[config.mk]
export PLATFORM = ihp-sg13g2
export DESIGN_NAME = pic16f84_hex_loader
export DESIGN_NICKNAME = d
export VERILOG_FILES = /design/src/rtl/pic16f84_hex_pkg.sv /design/src/rtl/pic16f84_hex_nibble.sv /design/src/rtl/pic16f84_hex_loader.sv
export SDC_FILE = /design/constraint.sdc
export NUM_CORES = 1
export LEC_CHECK = 0
export BUFFER_PORTS_ARGS = -buffer_cell sg13g2_buf_2
export CELL_PAD_IN_SITES_DETAIL_PLACEMENT = 0
export CELL_PAD_IN_SITES_GLOBAL_PLACEMENT = 2
export CORE_ASPECT_RATIO = 0.5
export CORE_MARGIN = 18
export CORE_UTILIZATION = 47
export CTS_CLUSTER_DIAMETER = 40
export DETAILED_ROUTE_END_ITERATION = 16
export PLACE_DENSITY = 0.89
export SLEW_MARGIN = 20
export SYNTH_ARGS = -nofsm -noshare
export SYNTH_HDL_FRONTEND = slang
export SYNTH_HIERARCHICAL = 1
export SYNTH_SLANG_ARGS = --single-unit
[constraint.sdc]
create_clock -name clk -period 3.3 [get_ports clk]
set_input_delay 0.165 -clock clk [delete_from_list [all_inputs] [get_ports clk]]
set_output_delay 0.165 -clock clk [all_outputs]
set_load 0.05 [all_outputs]
[src/rtl/pic16f84_hex_pkg.sv]
// rtl/pic16f84_hex_pkg.sv - shared types and constants for the Intel HEX program loader
package pic16f84_hex_pkg;

  typedef enum logic [2:0] {
    S_IDLE,
    S_LEN,
    S_ADDR,
    S_TYPE,
    S_DATA,
    S_CSUM,
    S_WRITE
  } state_t;

  localparam logic [7:0] REC_DATA = 8'h00;
  localparam logic [7:0] REC_EOF  = 8'h01;
  localparam logic [7:0] REC_ELA  = 8'h04;

  localparam logic [1:0] ERR_NONE = 2'd0;
  localparam logic [1:0] ERR_CHAR = 2'd1;
  localparam logic [1:0] ERR_CSUM = 2'd2;
  localparam logic [1:0] ERR_REC  = 2'd3;

endpackage

[src/rtl/pic16f84_hex_nibble.sv]
// rtl/pic16f84_hex_nibble.sv - combinational ASCII hex digit to nibble decoder
module pic16f84_hex_nibble (
  input  logic [7:0] ch,
  output logic [3:0] nib,
  output logic       hex_ok
);

  always_comb begin
    nib    = 4'd0;
    hex_ok = 1'b0;
    if (ch >= 8'h30 && ch <= 8'h39) begin
      nib    = ch[3:0];
      hex_ok = 1'b1;
    end else if ((ch >= 8'h41 && ch <= 8'h46) || (ch >= 8'h61 && ch <= 8'h66)) begin
      // 'A'/'a' have low nibble 1, so adding 9 gives 10..15
      nib    = ch[3:0] + 4'd9;
      hex_ok = 1'b1;
    end
  end

endmodule

[src/rtl/pic16f84_hex_loader.sv]
// rtl/pic16f84_hex_loader.sv - streaming Intel HEX decoder writing verified words to program memory
module pic16f84_hex_loader
  import pic16f84_hex_pkg::*;
#(
  parameter int ADDR_W    = 10,
  parameter int WORD_W    = 14,
  parameter int MAX_BYTES = 16
) (
  input  logic              clk,
  input  logic              mclr_n,
  input  logic [7:0]        char_in,
  input  logic              char_valid,
  output logic              char_ready,
  output logic              pm_we,
  output logic [ADDR_W-1:0] pm_addr,
  output logic [WORD_W-1:0] pm_data,
  output logic              busy,
  output logic              done,
  output logic              err,
  output logic [1:0]        err_code
);

  localparam int BUF_D = MAX_BYTES / 2;
  localparam int IDX_W = $clog2(BUF_D);

  state_t            state;
  logic [3:0]        nib, hi_nib;
  logic              hex_ok, have_hi;
  logic [7:0]        byte_val, sum, sum_next, len, rtype, byte_cnt, lo_byte, wr_idx, out_idx;
  logic [14:0]       addr_w;
  logic [15:0]       segment, seg_new, wa;
  logic              in_range, fire, buf_we, bad_rec;
  logic [WORD_W-1:0] wbuf [BUF_D];
  logic [WORD_W-1:0] out_word;

  pic16f84_hex_nibble u_nibble (.ch(char_in), .nib(nib), .hex_ok(hex_ok));

  assign fire     = char_valid && char_ready;
  assign byte_val = {hi_nib, nib};
  assign sum_next = sum + byte_val;
  assign bad_rec  = (len > 8'(MAX_BYTES)) || ((byte_val == REC_DATA) && len[0]) ||
                    !((byte_val == REC_DATA) || (byte_val == REC_EOF) || (byte_val == REC_ELA));

  // Word 0 is presented on the checksum edge itself, later words from WRITE
  assign out_idx  = (state == S_WRITE) ? wr_idx : 8'd0;
  assign wa       = {1'b0, addr_w} + {8'd0, out_idx};
  assign in_range = (segment == 16'd0) && (wa[15:ADDR_W] == '0);
  assign out_word = wbuf[out_idx[IDX_W-1:0]];
  assign buf_we   = fire && hex_ok && have_hi && (state == S_DATA) &&
                    (rtype == REC_DATA) && byte_cnt[0];

  always_ff @(posedge clk) begin
    if (buf_we) wbuf[byte_cnt[IDX_W:1]] <= {byte_val[5:0], lo_byte};
  end

  always_ff @(posedge clk or negedge mclr_n) begin
    if (!mclr_n) begin
      state      <= S_IDLE;
      char_ready <= 1'b1;
      pm_we      <= 1'b0;
      pm_addr    <= '0;
      pm_data    <= '0;
      busy       <= 1'b0;
      done       <= 1'b0;
      err        <= 1'b0;
      err_code   <= ERR_NONE;
      hi_nib     <= 4'd0;
      have_hi    <= 1'b0;
      sum        <= 8'd0;
      len        <= 8'd0;
      rtype      <= 8'd0;
      byte_cnt   <= 8'd0;
      lo_byte    <= 8'd0;
      wr_idx     <= 8'd0;
      addr_w     <= 15'd0;
      segment    <= 16'd0;
      seg_new    <= 16'd0;
    end else begin
      case (state)
        S_IDLE: begin
          if (fire && !done && char_in == 8'h3A) begin
            state    <= S_LEN;
            busy     <= 1'b1;
            err      <= 1'b0;
            err_code <= ERR_NONE;
            sum      <= 8'd0;
            have_hi  <= 1'b0;
            byte_cnt <= 8'd0;
            seg_new  <= 16'd0;
          end
        end
        S_WRITE: begin
          if (wr_idx == {1'b0, len[7:1]}) begin
            pm_we      <= 1'b0;
            state      <= S_IDLE;
            char_ready <= 1'b1;
            busy       <= 1'b0;
          end else begin
            pm_we   <= in_range;
            pm_addr <= wa[ADDR_W-1:0];
            pm_data <= out_word;
            wr_idx  <= wr_idx + 8'd1;
          end
        end
        default: begin
          if (fire) begin
            if (!hex_ok) begin
              err      <= 1'b1;
              err_code <= ERR_CHAR;
              state    <= S_IDLE;
              busy     <= 1'b0;
            end else if (!have_hi) begin
              hi_nib  <= nib;
              have_hi <= 1'b1;
            end else begin
              have_hi <= 1'b0;
              sum     <= sum_next;
              case (state)
                S_LEN: begin
                  len      <= byte_val;
                  byte_cnt <= 8'd0;
                  state    <= S_ADDR;
                end
                S_ADDR: begin
                  if (byte_cnt == 8'd0) begin
                    addr_w[14:7] <= byte_val;
                    byte_cnt     <= 8'd1;
                  end else begin
                    addr_w[6:0] <= byte_val[7:1];
                    state       <= S_TYPE;
                  end
                end
                S_TYPE: begin
                  rtype    <= byte_val;
                  byte_cnt <= 8'd0;
                  if (bad_rec) begin
                    err      <= 1'b1;
                    err_code <= ERR_REC;
                    state    <= S_IDLE;
                    busy     <= 1'b0;
                  end else begin
                    state <= (len == 8'd0) ? S_CSUM : S_DATA;
                  end
                end
                S_DATA: begin
                  if (!byte_cnt[0]) lo_byte <= byte_val;
                  if (byte_cnt == 8'd0) seg_new[15:8] <= byte_val;
                  if (byte_cnt == 8'd1) seg_new[7:0] <= byte_val;
                  byte_cnt <= byte_cnt + 8'd1;
                  if (byte_cnt + 8'd1 == len) state <= S_CSUM;
                end
                S_CSUM: begin
                  if (sum_next != 8'd0) begin
                    err      <= 1'b1;
                    err_code <= ERR_CSUM;
                    state    <= S_IDLE;
                    busy     <= 1'b0;
                  end else if (rtype == REC_DATA && len != 8'd0) begin
                    state      <= S_WRITE;
                    char_ready <= 1'b0;
                    pm_we      <= in_range;
                    pm_addr    <= wa[ADDR_W-1:0];
                    pm_data    <= out_word;
                    wr_idx     <= 8'd1;
                  end else begin
                    if (rtype == REC_EOF) done <= 1'b1;
                    if (rtype == REC_ELA) segment <= seg_new;
                    state <= S_IDLE;
                    busy  <= 1'b0;
                  end
                end
                default: state <= S_IDLE;
              endcase
            end
          end
        end
      endcase
    end
  end

endmodule
==> impl_metrics.toml, run 1 <==
[power]
swShare_pct = 14.6
p_per_area_nw_per_um2 = 276
p_leak_nw = 1550
power_switching_mw = 1.09
p_seq_share_pct = 54.1
p_clk_share_pct = 44.7
p_comb_share_pct = 1.1
ir_drop_mv = 4.64
p_int_mw = 6.34

[critical_path]
r2r_setup_slack_ns = 1.00
r2r_start = "hi_nib[1]"
worst-setup-path-type = "in2reg"
path_max_fanout = 8
end_kind = "flop"
cp.required_ns = 3.42
reg2reg_to = "pm_data[3]"
arrival_ns = 2.62
reg2reg_depth = 10
cp-start-kind = "input port"

[flow_run]
drv_cap = 0

[route]
vias = 9647
drt-pass1-iter-count = 5
drt-initial-drc-count = 490
wl_per_cell_um = 30.1
drcViolationCount = 0
antenna_left = 0
wl_mm = 45.0
vias_per_cell = 6.44

[grt]
antenna_found_initial = 0
grt_use_total_pct = 8.68
grt_pass1_vias = 10096
grt-ovfl-total = 0
grt_pass1_wl_mm = 70.3
grt_max_degree = 9

[placement]
port_buffers = 41
dp_hpwl_mm = 34.0
gp_routability_congestion = 0.453
place_area_sq_um = 24500

[yosys]
syn_area_sq_um = 23500
yosysUniqueCellTypes = 38
yosys_warnings = 4
yosys-top-cells-area = "dfrbpq_1, mux2_1, o21ai_1, nand2_1, buf_1"
synth_most_common_cell = "dfrbpq_1"
yosysSeqAreaShare_pct = 51.3
synth_top_area_share_pct = 51.3
ys.flop_type = "dfrbpq_1"
synth_seq_cells = 246
yosysTopAreaCell = "dfrbpq_1"
syn_inst = 1281
ys_top_cells_by_count = "dfrbpq_1, mux2_1, o21ai_1"
postSynthAreaPerCell_sq_um = 18.3

[cells_and_area]
finalInstanceArea_sq_um = 26900
area_delta_synth_final_pct = 14.7
diodes = 0
nFillCells = 2570
drive_above_1_share_pct = 8.15
nets = 1492

[clock_network]
cts-root-buf = "buf_16"
post_cts_resized = 0
clk_pin_slew_ns = 0.02
cts_buffers = 45
cts_tree = "built"
htreeDepth = 3
worstSkewPairLatency_ns = 0.27
clk_path_buf_depth = 3
cts.sinks = 246
cts_setup_buffers = 0
cts_hold_buf = 0

[die]
die_y_um = 194
fp-row-count = 41
start_util_pct = 48.0
dieArea_sq_um = 68300
io_pins = 42
well_tap_count = 0
die_x_um = 352
design.core.area_sq_um = 48900

[timing]
period_share_pct = 75.7
tightestPinTransition_ns = 0.672
finalClockSkew_ns = 0.00779
setup_tns_ns = 0
drv_slew = 0
hold_viol_final = 0
layout_min_cycle_time_ns = 2.50
rsz0062_at_grt = "false"
relSlewSlack_pct = 73.2
drv_fanout = 0
setup_viol = 0
fmax_mhz = 400

[status]
outcome = "finished clean"

[min_path]
hold_class = "in2async"
==> layout by cell type, fill, tap and decap left out, drive strengths merged, types with 7 or more instances in the layout <==
master / n
a22oi: 9
xor2: 8
nand3: 30
a221oi: 18
nor2b: 17
mux2: 209
inv: 40
a21o: 14
and2: 38
and3: 7
xnor2: 32
a21oi: 66
o21ai: 136
nor4: 11
nand2b: 26
nor3: 37
dfrbpq: 246
or2: 9
nand2: 106
buf: 222
nor2: 63
tiehi: 112
nand4: 22
==> state kept, by name (all words and copies together) (netlist names), 2 cells and up <==
name and count:
sum 8, hi_nib 4, pm_data 14, state 3, seg_new 16, err_code 2
wr_idx 8, addr_w 15, wbuf 112, byte_cnt 8, pm_addr 10, segment 16
rtype 8, lo_byte 8, len 8
==> metrics by stage <==
step                hold WS, ns  utilization, %  setup WS, ns  total power, mW  instances
floorplan                 0.260               -          1.31             4.09       1392
global placement          0.271            50.1         0.657             4.13       1434
detailed placement        0.277            50.1         0.563             4.13       1434
CTS                       0.142            55.1         0.811             7.43       1497
global route              0.146            55.1         0.524             7.57       1497
finish                    0.169            55.1         0.801             7.42       1497
==> final cells by class <==
type	count	area (sq um)	area share (%)
Clock buffer	54	2360	8.77
Sequential cell	246	12100	44.8
Inverter	31	169	0.627
Timing Repair Buffer	168	1300	4.84
Clock inverter	9	63.5	0.236
Tie cell	112	813	3.02
Multi-Input combinational cell	877	10200	37.7
==> how the worst max path moves through the flow <==
stage | cells after the start | startpoint | slack (ns) | end
finish | 15 | char_in[0] | 0.80 | pm_data[3]
CTS | 15 | char_in[1] | 0.81 | pm_data[3]
global placement | 15 | char_in[0] | 0.66 | pm_data[5]
floorplan | 15 | char_in[6] | 1.31 | segment[13]
global route | 15 | char_in[1] | 0.52 | pm_data[3]
detailed placement | 15 | char_in[1] | 0.56 | pm_data[5]
==> routing by layer <==
metal / GRT usage (%) / vias to the layer above / share of wire (%) / routed length, um
Metal3: 15.0 / 183 / 47 / 21200
Metal1: - / 4940 / - / -
Metal2: 20.3 / 4520 / 51 / 22900
Metal4: 0 / 4 / 2.0 / 914
Metal5: 0 / - / 0.10 / 46
==> power by group through the flow <==
stage | registers [mW] | clock network, mW | logic [mW]
final | 4.02 | 3.32 | 0.0830
after floorplan | 4.05 | 0 | 0.0375
after global placement | 4.05 | 0 | 0.0782
after detailed placement | 4.05 | 0 | 0.0801
after global routing | 4.02 | 3.46 | 0.0935
after CTS | 4.02 | 3.33 | 0.0806
==> critical path, cell delays in order <==
cell and delay, ns:
buf_2 0.06, buf_1 0.14, nand3_1 0.08, nand3_1 0.11
o21ai_1 0.26, inv_1 0.27, a21oi_1 0.19, a21o_2 0.16
a21o_1 0.13, a21oi_2 0.09, nor3_1 0.24, a21oi_1 0.19
buf_1 0.20, buf_1 0.19, o21ai_1 0.14
==> cells by family (layout without fill, tap and decap cells) <==
| group | count (synthesis) | count (layout) | synth area share (%) |
|---|---|---|---|
| xor+xnor | 40 | 40 | 2.47 |
| other cells | 1 | 112 | 0.0309 |
| mux | 209 | 209 | 16.2 |
| buf+inv | 157 | 262 | 5.33 |
| flops | 246 | 246 | 51.3 |
| simple gates | 385 | 385 | 14.5 |
| compound gates | 243 | 243 | 10.2 |
(Power assumes the default switching activity.)
==> run 2: changes to the inputs <==
Settings changed: ABC_AREA from default to 1, CORE_UTILIZATION 47 to 37, PLACE_DENSITY 0.89 to 0.78.
Clock period 3.3 ns to 2.1 ns, I/O delays scaled along.
==> impl_metrics.toml, run 2 <==
[status]
outcome = "finished clean"

[die]
fp-row-count = 45
start_util_pct = 37.9
well_tap_count = 0
io_pins = 42
dieArea_sq_um = 80500
die_y_um = 210
die_x_um = 384
design.core.area_sq_um = 59000

[clock_network]
cts_hold_buf = 0
clk_path_buf_depth = 3
worstSkewPairLatency_ns = 0.27
cts_buffers = 47
cts_tree = "built"
cts.sinks = 246
htreeDepth = 3
cts-root-buf = "buf_16"
clk_pin_slew_ns = 0.02

[power]
p_per_area_nw_per_um2 = 513
p_leak_nw = 2140
ir_drop_mv = 9.30
p_comb_share_pct = 10.9
swShare_pct = 19.9
p_clk_share_pct = 39.3
power_switching_mw = 2.77
p_int_mw = 11.1
p_seq_share_pct = 49.9

[critical_path]
reg2reg_depth = 11
cp-start-kind = "input port"
worst-setup-path-type = "in2reg"
cp.required_ns = 2.23
cp_common_cell = "nand2_2"
reg2reg_to = "pm_data[6]"
worst_path_largest_cell_delay_ns = 0.14
critPathSlowestCell = "o21ai_1"
path_max_fanout = 8
r2r_setup_slack_ns = 0.20
end_kind = "flop"
cp.buffers_inverters = 6
cp_top_family = "simple AND/OR/NAND/NOR gates"
path_cells = "buf_8 -> buf_2 -> nor2_2 -> nand2_2 -> nor2_2 -> inv_2 -> o21ai_1 -> nand2_2 -> o21ai_1 -> nand2_1 -> nand2_2 -> nand2_2 -> nand2_2 -> xnor2_1 -> nand3b_1 -> nor2_1 -> nor2b_2 -> buf_2 -> and2_2 -> nand3_1 -> buf_8 -> buf_8 -> o21ai_1"
r2r_start = "state[0]"
arrival_ns = 2.09

[timing]
finalClockSkew_ns = 0.00607
layout_min_cycle_time_ns = 1.96
tightestPinTransition_ns = 0.330
setup_viol = 0
setup_tns_ns = 0
relSlewSlack_pct = 86.8
hold_viol_final = 0
drv_slew = 0
drv_fanout = 0
period_share_pct = 93.1
fmax_mhz = 511

[yosys]
yosysSeqAreaShare_pct = 53.9
ys_top_cells_by_count = "o21ai_1, nand2_1, dfrbpq_1"
yosys_warnings = 4
synth_top_area_share_pct = 53.9
yosysUniqueCellTypes = 33
synth_most_common_cell = "o21ai_1"
syn_inst = 1431
synth_comb_area_leader = "simple AND/OR/NAND/NOR gates"
post_synth_and_or_nand_nor_area_fraction_pct = 21.1
yosys-top-cells-area = "dfrbpq_1, o21ai_1, nand2_1, nor2_1, nand3_1"
synth_seq_cells = 246
yosysTopAreaCell = "dfrbpq_1"
ys.flop_type = "dfrbpq_1"
synthXorXnorAreaFrac_pct = 2.21
synth.mux.area_fraction_pct = 0
syn_area_sq_um = 22400
postSynthAreaPerCell_sq_um = 15.6
synth-compound-area-share_pct = 15.5

[route]
antenna_left = 0
wl_per_cell_um = 25.6
drt-pass1-iter-count = 4
drcViolationCount = 0
drt-initial-drc-count = 421
wl_mm = 45.4
vias_per_cell = 5.74
vias = 10189

[flow_run]
drv_cap = 0

[placement]
gp_routability_congestion = 0.451
port_buffers = 41
dp_hpwl_mm = 34.1

[cells_and_area]
largest_reg_flops = 112
layout_commonest_cell = "o21ai_1"
diodes = 0
final_cell_mix = "o21ai_1, nand2_1, dfrbpq_1, buf_1, tiehi"
drive_above_1_share_pct = 13.2
nFillCells = 3588
area_delta_synth_final_pct = 21.0
fin_util_pct = 45.8
nets = 1767

[grt]
grt_use_total_pct = 7.33
antenna_found_initial = 0
grt_max_degree = 9
grt_pass1_wl_mm = 70.4
grt_pass1_vias = 10371
grt-ovfl-total = 0

[min_path]
hold_class = "in2async"
-- run 2: power groups by stage --
stage	combinational (mW)	sequential [mW]	clock [mW]
final	1.51	6.91	5.45
after global routing	1.67	6.94	5.70
after CTS	1.48	6.92	5.50
after detailed placement	1.47	6.97	0
after global placement	1.45	6.96	0
after floorplan	0.952	7.05	0
-- run 2: final cells by class --
cell class | instances | area, sq um | area share [%]
repair buffers | 257 | 2280 | 8.45
tie cells | 112 | 813 | 3.01
clock inverters | 10 | 76.2 | 0.282
clock buffers | 58 | 2480 | 9.17
flip-flops and latches | 246 | 12100 | 44.6
inverters | 112 | 635 | 2.35
multi-input cells | 980 | 8700 | 32.2
-- run 2: worst max-delay path by stage --
| stage | start | end | slack (ns) | depth (start not counted) |
|---|---|---|---|---|
| floorplan | char_in[4] | pm_addr[0] | 0.15 | 24 |
| global placement | char_in[7] | wr_idx[1] | -0.06 | 24 |
| global route | char_in[4] | segment[14] | -0.007 | 23 |
| detailed placement | char_in[7] | wr_idx[0] | -0.14 | 24 |
| CTS | state[1] | pm_data[7] | 0.14 | 10 |
| finish | char_in[7] | segment[10] | 0.14 | 23 |
-- run 2: metal layers --
layer | global-route usage, % | wire, um | vias to the layer above
Metal5 | 0 | 0 | -
Metal4 | 0 | 500 | 0
Metal1 | - | - | 5471
Metal3 | 12.2 | 20500 | 105
Metal2 | 17.6 | 24300 | 4613
-- run 2: per-stage QoR --
step	hold WS [ns]	cell area, sq um	power [mW]	std cells	setup WS, ns
finish	0.119	27000	13.9	1775	0.144
CTS	0.116	26900	13.9	1771	0.140
global route	0.115	27000	14.3	1775	-0.00708
detailed placement	0.279	24400	8.43	1703	-0.136
floorplan	0.202	23200	8.00	1542	0.151
global placement	0.275	24400	8.41	1703	-0.0598
-- run 2: timing repair --
item | 4_1_cts | 5_1_grt
setup endpoints to repair | 0 | 45
setup buffers | 0 | 4
gates resized for setup | 0 | 12
-- run 2: cell families after synthesis --
family / Yosys count
flip-flops: 246
buffers and inverters: 204
AO/OA/AOI/OAI: 364
AND/OR/NAND/NOR: 582
other: 1
XOR/XNOR: 34
==> run 3: changes to the inputs <==
Settings changed: PLACE_DENSITY 0.78 to default, PLACE_DENSITY_LB_ADDON from default to 0.1.
==> impl_metrics.toml, run 3 (synthesis results as in run 2) <==
[status]
outcome = "finished clean"

[placement]
port_buffers = 41
dp_hpwl_mm = 34.9
dp_cells = 1702
gp_routability_congestion = 0.445

[grt]
use_metal3_pct = 13.1
grt.metal4_usage_pct = 0
globalRoute.busiestLayer = "Metal2"
grt_use_total_pct = 7.56
gr-usage-metal2_pct = 17.6
grt-ovfl-total = 0
grt_pass1_vias = 10685
grt_pass1_wl_mm = 72.2
grt_max_degree = 9
antenna_found_initial = 0

[timing]
fmax_mhz = 506
tightestPinTransition_ns = 0.334
layout_min_cycle_time_ns = 1.98
hold_viol_final = 0
whs_ns = 0.113
drv_fanout = 0
relSlewSlack_pct = 86.7
drv_slew = 0
finalClockSkew_ns = 0.00775
setup_viol = 0
period_share_pct = 94.1

[min_path]
hold_class = "in2async"

[critical_path]
cp-start-kind = "input port"
worst-setup-path-type = "in2reg"
path_max_fanout = 8
cp.required_ns = 2.24
end_kind = "flop"
arrival_ns = 2.12

[clock_network]
cts_buffers = 50
worstSkewPairLatency_ns = 0.28
cts-root-buf = "buf_16"
cts_tree = "built"
cts_hold_buf = 0
clk_path_buf_depth = 3
clk_pin_slew_ns = 0.02
cts.sinks = 246
htreeDepth = 3

[cells_and_area]
drive_above_1_share_pct = 14.0
nets = 1773
layout_commonest_cell = "o21ai_1"
area_delta_synth_final_pct = 23.7
final_cell_mix = "o21ai_1, nand2_1, dfrbpq_1, buf_1, tiehi"
instances_no_fill = 1794
diodes = 0
largest_reg_flops = 112
nFillCells = 3538

[die]
io_pins = 42
die_x_um = 384
design.core.area_sq_um = 59000
die_y_um = 210
start_util_pct = 37.9
dieArea_sq_um = 80500
fp-row-count = 45
well_tap_count = 0

[route]
drcViolationCount = 0
wl_mm = 46.8
metal2_length_mm = 24.2
drt-pass1-iter-count = 5
wl_metal3_mm = 22.0
wl_per_cell_um = 26.1
vias_per_cell = 5.74
antenna_left = 0
vias = 10299
metal4WireLength_um = 660
drt-initial-drc-count = 421

[flow_run]
drv_cap = 0

[power]
design_power_total_mw = 14.7
p_per_area_nw_per_um2 = 530
p_leak_nw = 2120
ir_drop_mv = 20.6
[run 3: final cells by class]
class | count | area [sq um] | area share (%)
clock inverters | 18 | 120 | 0.433
tie cells | 112 | 813 | 2.94
inverters | 112 | 642 | 2.32
clock buffers | 66 | 2880 | 10.4
flip-flops and latches | 246 | 12100 | 43.6
multi-input cells | 980 | 8700 | 31.5
repair buffers | 260 | 2440 | 8.82
[run 3: power breakdown]
part,internal (mW),total (mW),switching [mW]
logic,0.526,1.52,0.993
clock network,4.42,6.22,1.80
registers,6.78,6.91,0.133
total,11.7,14.7,2.92
[run 3: path summary, 6_finish.rpt]
kind / from / cells after the start / end / slack, ns
setup / recovery: char_in[7] / 25 / segment[15] / 0.12
hold / removal: mclr_n / 1 / wr_idx[5] / 0.11
setup reg to reg: state[0] / 19 / pm_addr[9] / 0.19
hold reg to reg: lo_byte[0] / 2 / lo_byte[0] / 0.29
max in group asynchronous: mclr_n / 4 / state[1] / 1.34
min in group clk: char_valid / 5 / have_hi / 0.15
[run 3: metrics by stage]
stage / worst slack (ns) / utilization, % / cell area, sq um / setup TNS [ns]
finish: 0.123 / 46.9 / 27700 / 0
global route: -0.0336 / 46.9 / 27700 / -0.262
CTS: 0.0636 / 46.4 / 27400 / 0
detailed placement: -0.120 / 41.4 / 24400 / -3.90
global placement: -0.0683 / 41.4 / 24400 / -1.16
floorplan: 0.151 / - / 23200 / 0
[run 3: repair_timing]
action	4_1_cts	5_1_grt
resized for setup	0	25
setup buffers	0	8
setup endpoints to repair	0	43
[run 3: worst max-delay path, stage by stage]
cell and delay, ns:
buf_2 0.07, inv_2 0.03, nand2_2 0.05, nor2_2 0.07, nand3_1 0.12, buf_1 0.10
o21ai_1 0.06, nand2_2 0.08, o21ai_1 0.11, nand2_1 0.09, nand2_2 0.05, nand2_2 0.05
nand2_2 0.04, nand2_1 0.05, nand2_1 0.06, nand2_1 0.08, nand2_1 0.05, xnor2_1 0.10
nor2b_2 0.09, buf_2 0.09, and2_2 0.10, nand3_1 0.14, buf_8 0.15, buf_16 0.08
o21ai_1 0.10
[run 3: metal layers]
layer,part of all wire (%),vias up
Metal1,-,5500
Metal3,47,96
Metal5,0,-
Metal4,1.4,0
Metal2,52,4703
